--- config.mk ---
export PLATFORM = ihp-sg13g2
export DESIGN_NAME = ex_operand_stage_flat
export DESIGN_NICKNAME = d
export VERILOG_FILES = /design/src/rtl/ex_operand_stage_pkg.sv /design/src/rtl/ex_operand_stage_if.sv /design/src/rtl/ex_operand_stage_fwd_mux.sv /design/src/rtl/ex_operand_stage.sv /design/src/flat_wrapper.sv
export SDC_FILE = /design/constraint.sdc
export NUM_CORES = 1
export LEC_CHECK = 0
export BUFFER_PORTS_ARGS = -buffer_cell sg13g2_buf_2
export CORE_ASPECT_RATIO = 0.6
export CORE_MARGIN = 22
export CORE_UTILIZATION = 45
export DETAILED_ROUTE_END_ITERATION = 10
export PLACE_DENSITY = 0.71
export SYNTH_ARGS = -nofsm -noshare
export SYNTH_HDL_FRONTEND = slang
export SYNTH_HIERARCHICAL = 1
export SYNTH_SLANG_ARGS = --single-unit
--- constraint.sdc ---
create_clock -name clk -period 2.8 [get_ports clk]
set_clock_uncertainty 0.05 [all_clocks]
set_input_delay 0.56 -clock clk [delete_from_list [all_inputs] [get_ports clk]]
set_output_delay 0.56 -clock clk [all_outputs]
set_load 0.02 [all_outputs]
--- src/rtl/ex_operand_stage_pkg.sv ---
// Shared ALU codes, operand-select constants
// and the ID/EX bundle for the RV32I core.
package ex_operand_stage_pkg;

  localparam int XLEN = 32;
  localparam int RA_W = 5;

  localparam logic [3:0] ALU_ADD  = 4'd0;
  localparam logic [3:0] ALU_SUB  = 4'd1;
  localparam logic [3:0] ALU_SLL  = 4'd2;
  localparam logic [3:0] ALU_SLT  = 4'd3;
  localparam logic [3:0] ALU_SLTU = 4'd4;
  localparam logic [3:0] ALU_XOR  = 4'd5;
  localparam logic [3:0] ALU_SRL  = 4'd6;
  localparam logic [3:0] ALU_SRA  = 4'd7;
  localparam logic [3:0] ALU_OR   = 4'd8;
  localparam logic [3:0] ALU_AND  = 4'd9;

  localparam logic OP1_RS1 = 1'b0;
  localparam logic OP1_PC  = 1'b1;
  localparam logic OP2_RS2 = 1'b0;
  localparam logic OP2_IMM = 1'b1;

  typedef struct packed {
    logic            valid;
    logic [XLEN-1:0] pc;
    logic [RA_W-1:0] rs1_addr;
    logic [RA_W-1:0] rs2_addr;
    logic [XLEN-1:0] rs1_data;
    logic [XLEN-1:0] rs2_data;
    logic [XLEN-1:0] imm;
    logic [RA_W-1:0] rd;
    logic            reg_write;
    logic            op1_src;
    logic            op2_src;
    logic [3:0]      alu_func;
  } id_ex_t;

endpackage

--- src/rtl/ex_operand_stage_if.sv ---
// ID fields, MEM/WB forwarding triplets and
// EX-side ALU operand outputs.
interface ex_operand_stage_if;
  import ex_operand_stage_pkg::*;

  logic            id_valid;
  logic [XLEN-1:0] id_pc;
  logic [RA_W-1:0] id_rs1_addr;
  logic [RA_W-1:0] id_rs2_addr;
  logic [XLEN-1:0] id_rs1_data;
  logic [XLEN-1:0] id_rs2_data;
  logic [XLEN-1:0] id_imm;
  logic [RA_W-1:0] id_rd;
  logic            id_reg_write;
  logic            id_op1_src;
  logic            id_op2_src;
  logic [3:0]      id_alu_func;

  logic            mem_fwd_we;
  logic [RA_W-1:0] mem_fwd_rd;
  logic [XLEN-1:0] mem_fwd_data;
  logic            wb_fwd_we;
  logic [RA_W-1:0] wb_fwd_rd;
  logic [XLEN-1:0] wb_fwd_data;

  logic            ex_valid;
  logic [XLEN-1:0] ex_op1;
  logic [XLEN-1:0] ex_op2;
  logic [3:0]      ex_alu_func;
  logic [RA_W-1:0] ex_rd;
  logic            ex_reg_write;
  logic [XLEN-1:0] ex_store_data;
  logic [XLEN-1:0] ex_pc;

  modport master (
    output id_valid, id_pc,
    output id_rs1_addr, id_rs2_addr,
    output id_rs1_data, id_rs2_data,
    output id_imm, id_rd, id_reg_write,
    output id_op1_src, id_op2_src,
    output id_alu_func,
    output mem_fwd_we, mem_fwd_rd,
    output mem_fwd_data,
    output wb_fwd_we, wb_fwd_rd,
    output wb_fwd_data,
    input  ex_valid, ex_op1, ex_op2,
    input  ex_alu_func, ex_rd,
    input  ex_reg_write,
    input  ex_store_data, ex_pc
  );

  modport slave (
    input  id_valid, id_pc,
    input  id_rs1_addr, id_rs2_addr,
    input  id_rs1_data, id_rs2_data,
    input  id_imm, id_rd, id_reg_write,
    input  id_op1_src, id_op2_src,
    input  id_alu_func,
    input  mem_fwd_we, mem_fwd_rd,
    input  mem_fwd_data,
    input  wb_fwd_we, wb_fwd_rd,
    input  wb_fwd_data,
    output ex_valid, ex_op1, ex_op2,
    output ex_alu_func, ex_rd,
    output ex_reg_write,
    output ex_store_data, ex_pc
  );

endinterface

--- src/rtl/ex_operand_stage_fwd_mux.sv ---
// Per-source forwarding select: MEM beats WB,
// x0 is never forwarded.
module ex_operand_stage_fwd_mux
  import ex_operand_stage_pkg::*;
(
  input  logic [RA_W-1:0] addr,
  input  logic [XLEN-1:0] stored,
  input  logic            mem_we,
  input  logic [RA_W-1:0] mem_rd,
  input  logic [XLEN-1:0] mem_data,
  input  logic            wb_we,
  input  logic [RA_W-1:0] wb_rd,
  input  logic [XLEN-1:0] wb_data,
  output logic [XLEN-1:0] value,
  output logic            hit
);

  logic nz;
  logic mem_hit;
  logic wb_hit;

  assign nz      = (addr != '0);
  assign mem_hit = nz && mem_we
                && (mem_rd == addr);
  // WB is masked by MEM so the arms stay exclusive
  assign wb_hit  = nz && wb_we
                && (wb_rd == addr)
                && !mem_hit;

  always_comb begin
    value = stored;
    hit   = 1'b0;
    unique case (1'b1)
      mem_hit: begin
        value = mem_data;
        hit   = 1'b1;
      end
      wb_hit: begin
        value = wb_data;
        hit   = 1'b1;
      end
      default: ;
    endcase
  end

endmodule

--- src/rtl/ex_operand_stage.sv ---
// ID/EX register with stall/flush and
// forwarded ALU operand selection.
module ex_operand_stage
  import ex_operand_stage_pkg::*;
(
  input  logic clk,
  input  logic rst_n,
  input  logic stall,
  input  logic flush,
  ex_operand_stage_if.slave bus
);

  id_ex_t          q;
  id_ex_t          d;
  logic [XLEN-1:0] fwd_rs1;
  logic [XLEN-1:0] fwd_rs2;
  logic            hit_rs1;
  logic            hit_rs2;

  always_comb begin
    d           = '0;
    d.valid     = 1'b1;
    d.pc        = bus.id_pc;
    d.rs1_addr  = bus.id_rs1_addr;
    d.rs2_addr  = bus.id_rs2_addr;
    d.rs1_data  = bus.id_rs1_data;
    d.rs2_data  = bus.id_rs2_data;
    d.imm       = bus.id_imm;
    d.rd        = bus.id_rd;
    d.reg_write = bus.id_reg_write;
    d.op1_src   = bus.id_op1_src;
    d.op2_src   = bus.id_op2_src;
    d.alu_func  = bus.id_alu_func;
  end

  // Stalls refresh stored operands so a
  // retiring WB result is not lost.
  always_ff @(posedge clk or negedge rst_n) begin
    if (!rst_n) begin
      q <= '0;
    end else if (flush) begin
      q <= '0;
    end else if (stall) begin
      if (hit_rs1) q.rs1_data <= fwd_rs1;
      if (hit_rs2) q.rs2_data <= fwd_rs2;
    end else if (bus.id_valid) begin
      q <= d;
    end else begin
      q <= '0;
    end
  end

  ex_operand_stage_fwd_mux u_fwd_rs1 (
    .addr     (q.rs1_addr),
    .stored   (q.rs1_data),
    .mem_we   (bus.mem_fwd_we),
    .mem_rd   (bus.mem_fwd_rd),
    .mem_data (bus.mem_fwd_data),
    .wb_we    (bus.wb_fwd_we),
    .wb_rd    (bus.wb_fwd_rd),
    .wb_data  (bus.wb_fwd_data),
    .value    (fwd_rs1),
    .hit      (hit_rs1)
  );

  ex_operand_stage_fwd_mux u_fwd_rs2 (
    .addr     (q.rs2_addr),
    .stored   (q.rs2_data),
    .mem_we   (bus.mem_fwd_we),
    .mem_rd   (bus.mem_fwd_rd),
    .mem_data (bus.mem_fwd_data),
    .wb_we    (bus.wb_fwd_we),
    .wb_rd    (bus.wb_fwd_rd),
    .wb_data  (bus.wb_fwd_data),
    .value    (fwd_rs2),
    .hit      (hit_rs2)
  );

  assign bus.ex_valid      = q.valid;
  assign bus.ex_op1        = (q.op1_src == OP1_PC)
                           ? q.pc : fwd_rs1;
  assign bus.ex_op2        = (q.op2_src == OP2_IMM)
                           ? q.imm : fwd_rs2;
  assign bus.ex_alu_func   = q.alu_func;
  assign bus.ex_rd         = q.rd;
  assign bus.ex_reg_write  = q.reg_write
                           & q.valid;
  assign bus.ex_store_data = fwd_rs2;
  assign bus.ex_pc         = q.pc;

endmodule

--- src/flat_wrapper.sv ---
// flat-port wrapper written by rule: the top's interface ports become plain ports
module ex_operand_stage_flat import ex_operand_stage_pkg::*;
  (clk, rst_n, stall, flush, bus_id_valid, bus_id_pc, bus_id_rs1_addr, bus_id_rs2_addr, bus_id_rs1_data, bus_id_rs2_data, bus_id_imm, bus_id_rd, bus_id_reg_write, bus_id_op1_src, bus_id_op2_src, bus_id_alu_func, bus_mem_fwd_we, bus_mem_fwd_rd, bus_mem_fwd_data, bus_wb_fwd_we, bus_wb_fwd_rd, bus_wb_fwd_data, bus_ex_valid, bus_ex_op1, bus_ex_op2, bus_ex_alu_func, bus_ex_rd, bus_ex_reg_write, bus_ex_store_data, bus_ex_pc);
  ex_operand_stage_if bus_i ();
  input  logic clk;
  input  logic rst_n;
  input  logic stall;
  input  logic flush;
  input wire logic [$bits(bus_i.id_valid)-1:0] bus_id_valid;
  input wire logic [$bits(bus_i.id_pc)-1:0] bus_id_pc;
  input wire logic [$bits(bus_i.id_rs1_addr)-1:0] bus_id_rs1_addr;
  input wire logic [$bits(bus_i.id_rs2_addr)-1:0] bus_id_rs2_addr;
  input wire logic [$bits(bus_i.id_rs1_data)-1:0] bus_id_rs1_data;
  input wire logic [$bits(bus_i.id_rs2_data)-1:0] bus_id_rs2_data;
  input wire logic [$bits(bus_i.id_imm)-1:0] bus_id_imm;
  input wire logic [$bits(bus_i.id_rd)-1:0] bus_id_rd;
  input wire logic [$bits(bus_i.id_reg_write)-1:0] bus_id_reg_write;
  input wire logic [$bits(bus_i.id_op1_src)-1:0] bus_id_op1_src;
  input wire logic [$bits(bus_i.id_op2_src)-1:0] bus_id_op2_src;
  input wire logic [$bits(bus_i.id_alu_func)-1:0] bus_id_alu_func;
  input wire logic [$bits(bus_i.mem_fwd_we)-1:0] bus_mem_fwd_we;
  input wire logic [$bits(bus_i.mem_fwd_rd)-1:0] bus_mem_fwd_rd;
  input wire logic [$bits(bus_i.mem_fwd_data)-1:0] bus_mem_fwd_data;
  input wire logic [$bits(bus_i.wb_fwd_we)-1:0] bus_wb_fwd_we;
  input wire logic [$bits(bus_i.wb_fwd_rd)-1:0] bus_wb_fwd_rd;
  input wire logic [$bits(bus_i.wb_fwd_data)-1:0] bus_wb_fwd_data;
  output wire logic [$bits(bus_i.ex_valid)-1:0] bus_ex_valid;
  output wire logic [$bits(bus_i.ex_op1)-1:0] bus_ex_op1;
  output wire logic [$bits(bus_i.ex_op2)-1:0] bus_ex_op2;
  output wire logic [$bits(bus_i.ex_alu_func)-1:0] bus_ex_alu_func;
  output wire logic [$bits(bus_i.ex_rd)-1:0] bus_ex_rd;
  output wire logic [$bits(bus_i.ex_reg_write)-1:0] bus_ex_reg_write;
  output wire logic [$bits(bus_i.ex_store_data)-1:0] bus_ex_store_data;
  output wire logic [$bits(bus_i.ex_pc)-1:0] bus_ex_pc;
  assign bus_i.id_valid = bus_id_valid;
  assign bus_i.id_pc = bus_id_pc;
  assign bus_i.id_rs1_addr = bus_id_rs1_addr;
  assign bus_i.id_rs2_addr = bus_id_rs2_addr;
  assign bus_i.id_rs1_data = bus_id_rs1_data;
  assign bus_i.id_rs2_data = bus_id_rs2_data;
  assign bus_i.id_imm = bus_id_imm;
  assign bus_i.id_rd = bus_id_rd;
  assign bus_i.id_reg_write = bus_id_reg_write;
  assign bus_i.id_op1_src = bus_id_op1_src;
  assign bus_i.id_op2_src = bus_id_op2_src;
  assign bus_i.id_alu_func = bus_id_alu_func;
  assign bus_i.mem_fwd_we = bus_mem_fwd_we;
  assign bus_i.mem_fwd_rd = bus_mem_fwd_rd;
  assign bus_i.mem_fwd_data = bus_mem_fwd_data;
  assign bus_i.wb_fwd_we = bus_wb_fwd_we;
  assign bus_i.wb_fwd_rd = bus_wb_fwd_rd;
  assign bus_i.wb_fwd_data = bus_wb_fwd_data;
  assign bus_ex_valid = bus_i.ex_valid;
  assign bus_ex_op1 = bus_i.ex_op1;
  assign bus_ex_op2 = bus_i.ex_op2;
  assign bus_ex_alu_func = bus_i.ex_alu_func;
  assign bus_ex_rd = bus_i.ex_rd;
  assign bus_ex_reg_write = bus_i.ex_reg_write;
  assign bus_ex_store_data = bus_i.ex_store_data;
  assign bus_ex_pc = bus_i.ex_pc;
  ex_operand_stage u_core (.clk(clk), .rst_n(rst_n), .stall(stall), .flush(flush), .bus(bus_i));
endmodule
==> impl_metrics.py, run 1 <==
metrics = {
    "timing": {
        "fin_ws_ps": 140,
        "period_minus_slack_ps": 2660,
        "rsz0062_at_grt": "false",
        "report.final.slew_viol_count": 0,
        "hold-worst-slack_ps": 237,
        "tightest_slew_ps": 483,
        "fmax_mhz": 376,
        "final-hold-violation-count": 0,
        "drv_fanout": 1,
        "slew_headroom": 0.807,
        "fin_crit_sh": 0.950,
        "setup_viol": 0,
        "setup_tns_ps": 0,
    },
    "cts": {
        "cts_htree_levels": 5,
        "cts_hold_buffers": 0,
        "clk_pin_slew_worst_paths_ps": 30,
        "tritoncts": "done",
        "cts_made_buffers": 49,
        "cts-root-buf": "buf_8",
        "clock_sinks": 151,
        "ctsLongestPathBuffers": 3,
        "post_cts_resized": 0,
        "clock_latency_ps": 370,
    },
    "drt": {
        "wl_metal2_um": 28400,
        "ant_nets": 0,
        "wl_per_cell_um": 33.2,
        "wl_um": 62000,
        "dr.pass1.iters": 5,
        "drc": 0,
        "wl_metal4_um": 1710,
        "vias": 11423,
        "via_per_inst": 6.12,
        "drtIter0Drc": 559,
        "wl_metal3_um": 31900,
    },
    "cells_and_area": {
        "seq_area_um2": 7400,
        "syn2layout_area_growth_pct": 26.2,
        "n_antenna_cell": 0,
        "finalNetCount": 2090,
        "instances_no_fill": 1866,
        "multi_input_area_um2": 9420,
        "fillerInstances": 2453,
        "fin_area_um2": 24700,
        "final_util": 0.578,
        "drive_gt1_frac": 0.242,
    },
    "worst_setup_path": {
        "path_cells": "nor4_1 -> a221oi_1 -> buf_1 -> buf_2 -> buf_1 -> a21o_1 -> a22oi_1 -> mux2_1 -> buf_2",
        "path_buf_inv": 4,
        "critPathLaunchType": "flop",
        "crit_type": "flop to output port",
        "critical_path.max_fanout": 8,
        "cp-end-kind": "output port",
        "critPathArrivalTime_ps": 2050,
        "cp.required_ps": 2190,
        "slowest_stage": "nor4_1",
        "cpLargestDelayFamily": "buffers and inverters",
        "slowest_delay_ps": 240,
    },
    "logic_synthesis": {
        "yosys.area.top_type": "dfrbpq_1",
        "synthesis.nets": 1611,
        "synth-main-ff-cell": "dfrbpq_1",
        "yosysTopAreaCellShare": 0.379,
        "ys_ff_latch": 151,
        "synth.distinct_cells": 20,
        "yosysWarnings": 6,
        "synth_area_leaders": "dfrbpq_1, a22oi_1, a21o_1",
        "syn_area_um2": 19500,
        "ys_seq_area_frac": 0.379,
        "syn_inst": 1380,
        "synth_area_per_cell_um2": 14.2,
    },
    "global_route": {
        "overflow": 0,
        "track_usage": 0.123,
        "grt_max_degree": 17,
        "grt_pass1_wl_um": 90100,
        "grt_pass1_vias": 11982,
        "antenna_found_initial": 0,
    },
    "power_and_ir_drop": {
        "vdd_ir_drop_max_mv": 10.9,
        "power.total_mw": 6.56,
        "cellLeakagePower_nw": 1270,
        "power.density_nw_per_um2": 266,
    },
    "die": {
        "ios": 370,
        "coreArea_um2": 42700,
        "die_h_um": 205,
        "fp.dieW_um": 313,
        "dieArea_um2": 64300,
        "std_cell_rows": 42,
        "taps": 0,
        "initial_core_util": 0.458,
    },
    "status": {
        "status": "finished with violations",
        "violations": "max-fanout violations",
    },
    "flow_run": {
        "maxCapViolCount": 0,
    },
    "placed_design": {
        "post-place-ws_ps": 102,
        "finalWeightedCongestion": 0.618,
        "dp_hpwl_um": 51600,
        "dpl.cell_count": 1801,
        "placed_area_um2": 23000,
        "place.port_buffers": 369,
    },
    "worst_hold_path": {
        "hp-class": "flop to flop",
    },
}
[synthesized netlist by cell type, drive strengths merged, types with 16 or more instances]
| cell type | number |
|---|---|
| inv | 198 |
| a22oi | 192 |
| buf | 174 |
| a21o | 153 |
| dfrbpq | 151 |
| and2 | 89 |
| nor4 | 70 |
| nor2b | 69 |
| nand2 | 68 |
| a21oi | 64 |
| mux2 | 64 |
| nand2b | 64 |
| xor2 | 16 |
[layer usage]
layer / share of wire / vias to the layer above / track usage
Metal1: - / 5735 / -
Metal2: 0.46 / 5364 / 0.265
Metal3: 0.51 / 320 / 0.231
Metal4: 0.028 / 4 / 0.000605
Metal5: 0.00019 / - / 0
[cell usage in the layout, fill, tap and decap left out, types with 6 or more instances in the layout]
cell type and count:
buf_1 206, mux2_1 64, a21oi_1 64, nor4_1 66, dfrbpq_1 151, inv_1 207, a21o_1 153, xor2_1 16
buf_4 6, buf_2 383, buf_16 16, nand2_1 68, and2_1 89, nand2b_1 64, a22oi_1 192, buf_8 40
nor2b_1 67
[what timing repair did]
action | in CTS | in global routing
endpoints found under the hold margin | 0 | 0
setup endpoints to repair | 0 | 32
setup buffers | 0 | 7
[layout make-up]
cell class | count | share of cell area
sequential | 151 | 0.300
multi-input combinational | 857 | 0.382
clock buffer | 49 | 0.0610
timing repair buffer | 602 | 0.212
inverter | 198 | 0.0437
clock inverter | 9 | 0.00199
[worst min-delay path, delay by kind of cell, from the launching register on]
kind                   cells  cell delay, ps
DFF                        1             170
AOI/OAI and AO/OA          1              50
buffers and inverters      1              30
[flip-flops by register name (all words and copies together), names as in the netlist]
register,flops
u_core/q,109
u_core/bus.ex_rd,5
u_core/bus.ex_valid,1
u_core/bus.ex_pc,32
u_core/bus.ex_alu_func,4
[kinds of logic (layout without fill, tap and decap cells)]
kind of cell    count (synthesis)  after routing  synth area share
compound gates                413            413             0.239
xor+xnor                       16             16            0.0119
buf+inv                       372            858             0.140
flops                         151            151             0.379
mux                            64             64            0.0594
simple gates                  364            364             0.172
[path summary, 6_finish.rpt]
kind / slack (ps) / from / cells past startpoint / end
min: 240 / u_core/q[74] / 2 / u_core/q[74]
max in group asynchronous: 1540 / rst_n / 4 / u_core/q[40]
min in group asynchronous: 580 / rst_n / 2 / u_core/bus.ex_pc[8]
max: 140 / u_core/q[117] / 9 / bus_ex_op1[18]
min reg2reg: 240 / u_core/q[74] / 2 / u_core/q[74]
max reg2reg: 570 / u_core/q[111] / 9 / u_core/q[51]
[power by group]
part           switching (mW)  internal (mW)
clock network           0.801           1.70
logic                   0.546          0.415
registers              0.0440           3.05
total                    1.39           5.17
No activity file was read; power rests on OpenSTA's default activity.
==> run 2, diff against run 1 <==
--- a/config.mk
+++ b/config.mk
@@ -8,9 +8,8 @@
 export BUFFER_PORTS_ARGS = -buffer_cell sg13g2_buf_2
 export CORE_ASPECT_RATIO = 0.6
 export CORE_MARGIN = 22
-export CORE_UTILIZATION = 45
+export CORE_UTILIZATION = 40
 export DETAILED_ROUTE_END_ITERATION = 10
-export PLACE_DENSITY = 0.71
 export SYNTH_ARGS = -nofsm -noshare
 export SYNTH_HDL_FRONTEND = slang
 export SYNTH_HIERARCHICAL = 1
==> constraint.sdc (replaced) <==
create_clock -name clk -period 2.8 [get_ports clk]
set_clock_uncertainty 0.05 [all_clocks]
set_input_delay 0.7 -clock clk [delete_from_list [all_inputs] [get_ports clk]]
set_output_delay 0.7 -clock clk [all_outputs]
set_load 0.02 [all_outputs]
==> impl_metrics.py, run 2 (synthesis results as in run 1) <==
metrics = {
    "cells_and_area": {
        "finalNetCount": 2153,
        "mostFrequentLayoutCell": "buf_2",
        "n_antenna_cell": 0,
        "final_util": 0.548,
        "largest_reg_flops": 109,
        "syn2layout_area_growth_pct": 36.0,
        "drive_gt1_frac": 0.270,
        "regMostFlops": "u_core/q",
        "fillerInstances": 2834,
        "final_cell_mix": "buf_2, buf_1, inv_1",
    },
    "worst_setup_path": {
        "critPathLaunchType": "input pin",
        "cp-startpoint": "bus_wb_fwd_rd[1]",
        "r2r_start": "u_core/q[111]",
        "crit_type": "input pin to output port",
        "critPathArrivalTime_ps": 2010,
        "cp-end-kind": "output port",
        "critical_path.max_fanout": 7,
        "cp.required_ps": 2050,
    },
    "worst_hold_path": {
        "hp-class": "flop to flop",
        "holdCritStartpoint": "u_core/q[54]",
    },
    "cts": {
        "cts_hold_buffers": 0,
        "tritoncts": "done",
        "cts-root-buf": "buf_16",
        "clock_sinks": 151,
        "clk_pin_slew_worst_paths_ps": 20,
        "clock_latency_ps": 290,
        "ctsLongestPathBuffers": 3,
        "cts_made_buffers": 49,
        "cts_htree_levels": 5,
    },
    "global_route": {
        "antenna_found_initial": 0,
        "grt_max_degree": 17,
        "track_usage": 0.118,
        "overflow": 0,
        "grt_pass1_vias": 12286,
        "grt_pass1_wl_um": 93800,
    },
    "power_and_ir_drop": {
        "power.density_nw_per_um2": 287,
        "power_frac_clock": 0.457,
        "swShare": 0.204,
        "vdd_ir_drop_max_mv": 12.1,
        "pwr-share-comb": 0.137,
        "seqPwrFrac": 0.406,
        "internal_power_mw": 6.07,
        "power.total_mw": 7.63,
        "cellLeakagePower_nw": 1550,
        "p_sw_mw": 1.56,
    },
    "placed_design": {
        "finalWeightedCongestion": 0.617,
        "place.port_buffers": 369,
        "dp_hpwl_um": 54900,
    },
    "drt": {
        "vias": 11633,
        "drtIter0Drc": 663,
        "via_per_inst": 6.03,
        "dr.pass1.iters": 4,
        "drc": 0,
        "wl_per_cell_um": 34.1,
        "ant_nets": 0,
        "wl_um": 65900,
    },
    "timing": {
        "fin_crit_sh": 0.987,
        "final-hold-violation-count": 0,
        "rsz0062_at_grt": "true",
        "drv_fanout": 1,
        "fmax_mhz": 362,
        "report.final.slew_viol_count": 0,
        "slew_headroom": 0.805,
        "setup_viol": 0,
        "setup_tns_ps": 0,
        "tightest_slew_ps": 489,
        "period_minus_slack_ps": 2760,
    },
    "flow_run": {
        "maxCapViolCount": 0,
    },
    "status": {
        "violations": "max-fanout violations",
        "status": "finished with violations",
    },
    "die": {
        "die_h_um": 215,
        "ios": 370,
        "fp.dieW_um": 329,
        "initial_core_util": 0.403,
        "taps": 0,
        "std_cell_rows": 45,
        "dieArea_um2": 70900,
        "coreArea_um2": 48500,
    },
}
## run 2: cell count changes in the layout (fill, tap and decap cells not counted), sizes merged
cell | previous run | this run
buf | 651 | 714
## run 2: through the flow
stage	area, um2	hold slack [ps]	worst slack (ps)	cells
5_1_grt	26600	248	-13.7	1929
2_1_floorplan	19500	217	255	1380
3_5_place_dp	23700	231	-89.5	1856
4_1_cts	26000	237	-3.12	1915
6_report	26600	235	36.5	1929
3_3_place_gp	23700	228	-28.5	1856
## run 2: timing repair
| item | 4_1_cts | 5_1_grt |
|---|---|---|
| pin swaps | 3 | 25 |
| gates cloned | 0 | 0 |
| resized for setup | 6 | 61 |
| setup buffers | 1 | 15 |
| setup endpoints to repair | 30 | 78 |
## run 2: critical path, stage by stage
cell     delay, ps
buf_2           70
xor2_1         150
buf_8          130
buf_4          100
buf_1          140
nor4_1         230
a22oi_1        130
a22oi_1        130
mux2_1         130
buf_2          100
## run 2: power by group through the flow
stage	Combinational, mW	Sequential (mW)	Clock, mW
after global routing	1.13	3.11	3.60
final	1.04	3.10	3.49
after detailed placement	0.994	3.12	0
after global placement	0.976	3.12	0
after CTS	1.00	3.10	3.50
after floorplan	0.543	3.10	0
## run 2: worst paths after layout
check / endpoint / cells past startpoint / slack, ps
max reg2reg: u_core/q[67] / 10 / 630
min in group asynchronous: u_core/bus.ex_rd[0] / 2 / 840
max: bus_ex_op2[16] / 10 / 40
max in group asynchronous: u_core/q[38] / 4 / 1330
min reg2reg: u_core/q[54] / 2 / 230
min: u_core/q[54] / 2 / 230
## run 2: final cells by class
type | instances | area [um2] | share of cell area
clock buffers | 49 | 2220 | 0.0836
clock inverters | 9 | 49.0 | 0.00184
inverters | 198 | 1080 | 0.0405
multi-input cells | 857 | 9490 | 0.357
flip-flops and latches | 151 | 7400 | 0.278
repair buffers | 665 | 6350 | 0.239
## run 2: layer usage
layer   up-vias  global-route usage  wire length, um
Metal1     5879                   -                -
Metal2     5463               0.247            29600
Metal3      287               0.224            34600
Metal5        -                   0               25
Metal4        4            0.000679             1570
==> run 3, diff against run 2 <==
--- a/config.mk
+++ b/config.mk
@@ -8,7 +8,7 @@
 export BUFFER_PORTS_ARGS = -buffer_cell sg13g2_buf_2
 export CORE_ASPECT_RATIO = 0.6
 export CORE_MARGIN = 22
-export CORE_UTILIZATION = 40
+export CORE_UTILIZATION = 30
 export DETAILED_ROUTE_END_ITERATION = 10
 export SYNTH_ARGS = -nofsm -noshare
 export SYNTH_HDL_FRONTEND = slang
==> impl_metrics.py, run 3 (synthesis results as in run 1) <==
metrics = {
    "worst_hold_path": {
        "holdCritStartpoint": "u_core/q[105]",
        "worstHoldEndpoint": "u_core/q[105]",
        "holdPathStages": 2,
        "hp-class": "flop to flop",
    },
    "die": {
        "coreArea_um2": 64700,
        "dieArea_um2": 90300,
        "std_cell_rows": 52,
        "ios": 370,
        "initial_core_util": 0.302,
        "die_h_um": 242,
        "fp.dieW_um": 374,
        "taps": 0,
    },
    "drt": {
        "routed.top_layer": "Metal5",
        "wl_um": 68100,
        "wl_metal3_um": 32000,
        "dr.pass1.iters": 5,
        "vias": 11846,
        "drtIter0Drc": 689,
        "wl_metal4_um": 1520,
        "wl_per_cell_um": 35.1,
        "ant_nets": 0,
        "drc": 0,
        "via_per_inst": 6.10,
        "wl_metal2_um": 34600,
    },
    "timing": {
        "final-hold-violation-count": 0,
        "setup_viol": 0,
        "fin_crit_sh": 0.981,
        "rsz0062_at_grt": "true",
        "fin_ws_ps": 52.0,
        "period_minus_slack_ps": 2750,
        "drv_fanout": 1,
        "slew_headroom": 0.790,
        "setup_tns_ps": 0,
        "hold-worst-slack_ps": 236,
        "tightest_slew_ps": 528,
        "report.final.slew_viol_count": 0,
        "fmax_mhz": 364,
    },
    "cells_and_area": {
        "instances_no_fill": 1941,
        "fillerInstances": 4100,
        "final_cell_mix": "buf_2, buf_1, inv_1",
        "largest_reg_flops": 109,
        "fin_area_um2": 26500,
        "seq_area_um2": 7400,
        "regMostFlops": "u_core/q",
        "n_antenna_cell": 0,
        "mostFrequentLayoutCell": "buf_2",
        "drive_gt1_frac": 0.275,
        "syn2layout_area_growth_pct": 35.7,
        "finalNetCount": 2165,
        "multi_input_area_um2": 9540,
        "final_util": 0.410,
    },
    "cts": {
        "cts_htree_levels": 5,
        "cts_made_buffers": 49,
        "clock_sinks": 151,
        "clk_pin_slew_worst_paths_ps": 20,
        "clock_latency_ps": 290,
        "ctsLongestPathBuffers": 3,
        "tritoncts": "done",
        "cts-root-buf": "buf_16",
    },
    "worst_setup_path": {
        "r2r_slack_ps": 580,
        "critPathArrivalTime_ps": 2000,
        "r2r_start": "u_core/q[111]",
        "cpLargestDelayFamily": "buffers and inverters",
        "critical_path.max_fanout": 3,
        "cp-end-kind": "output port",
        "critPathLaunchType": "input pin",
        "cp.required_ps": 2050,
        "crit_type": "input pin to output port",
        "r2r-end": "u_core/q[72]",
        "path_cells": "buf_2 -> buf_1 -> xor2_1 -> buf_4 -> buf_2 -> buf_1 -> nor4_1 -> a22oi_1 -> a22oi_1 -> mux2_1 -> buf_2",
        "path_buf_inv": 6,
        "reg2reg_depth": 11,
        "slowest_delay_ps": 210,
        "crit_path_frequent_cell": "buf_2",
        "slowest_stage": "a22oi_1",
    },
    "global_route": {
        "grt_pass1_wl_um": 96700,
        "overflow": 0,
        "track_usage": 0.0960,
        "antenna_found_initial": 0,
        "grt_pass1_vias": 12265,
        "grt_max_degree": 17,
    },
    "placed_design": {
        "dp_hpwl_um": 56300,
        "post-place-ws_ps": -162,
        "dpl.cell_count": 1855,
        "finalWeightedCongestion": 0.561,
        "place.port_buffers": 369,
        "placed_area_um2": 23700,
    },
    "power_and_ir_drop": {
        "power.total_mw": 7.65,
        "cellLeakagePower_nw": 2560,
        "power.density_nw_per_um2": 288,
        "vdd_ir_drop_max_mv": 5.22,
    },
    "status": {
        "status": "finished with violations",
        "violations": "max-fanout violations",
    },
    "flow_run": {
        "maxCapViolCount": 0,
    },
}
==> run 3: how the worst max path moves through the flow <==
stage / start / end / slack, ps / cells past startpoint
after floorplan: bus_wb_fwd_rd[0] / bus_ex_op2[24] / 250 / 6
after detailed placement: bus_wb_fwd_rd[4] / bus_ex_op2[21] / -160 / 9
after CTS: bus_wb_fwd_rd[0] / bus_ex_op1[20] / 20 / 10
after global placement: bus_wb_fwd_rd[4] / bus_ex_op2[21] / -150 / 9
final: bus_wb_fwd_rd[1] / bus_ex_op1[9] / 50 / 11
after global routing: bus_wb_fwd_rd[3] / bus_ex_op1[4] / -10 / 9
==> run 3: cell type report <==
cell class | instances | share of cell area
repair buffers | 677 | 0.235
clock inverters | 9 | 0.00185
flip-flops and latches | 151 | 0.279
clock buffers | 49 | 0.0838
inverters | 198 | 0.0406
multi-input cells | 857 | 0.360
==> run 3: power breakdown <==
group          internal, mW  switching (mW)  total (mW)
clock                  2.54           0.958        3.50
combinational         0.470           0.578        1.05
sequential             3.05          0.0457        3.10
==> run 3: layer usage <==
metal	up-vias	global-route usage
Metal5	-	0
Metal4	2	0.000380
Metal3	280	0.166
Metal2	5676	0.223
Metal1	5888	-
==> run 3: tightest hold or removal path, cell delays in order, from the launching register on <==
cell and delay (ps):
dfrbpq_1 170, inv_1 30, a21oi_1 50
==> run 3: repair_timing <==
item	CTS	global route
setup buffers	7	21
hold buffers	0	0
endpoints found under the setup margin	67	72
pin swaps	4	23
resized for setup	3	46
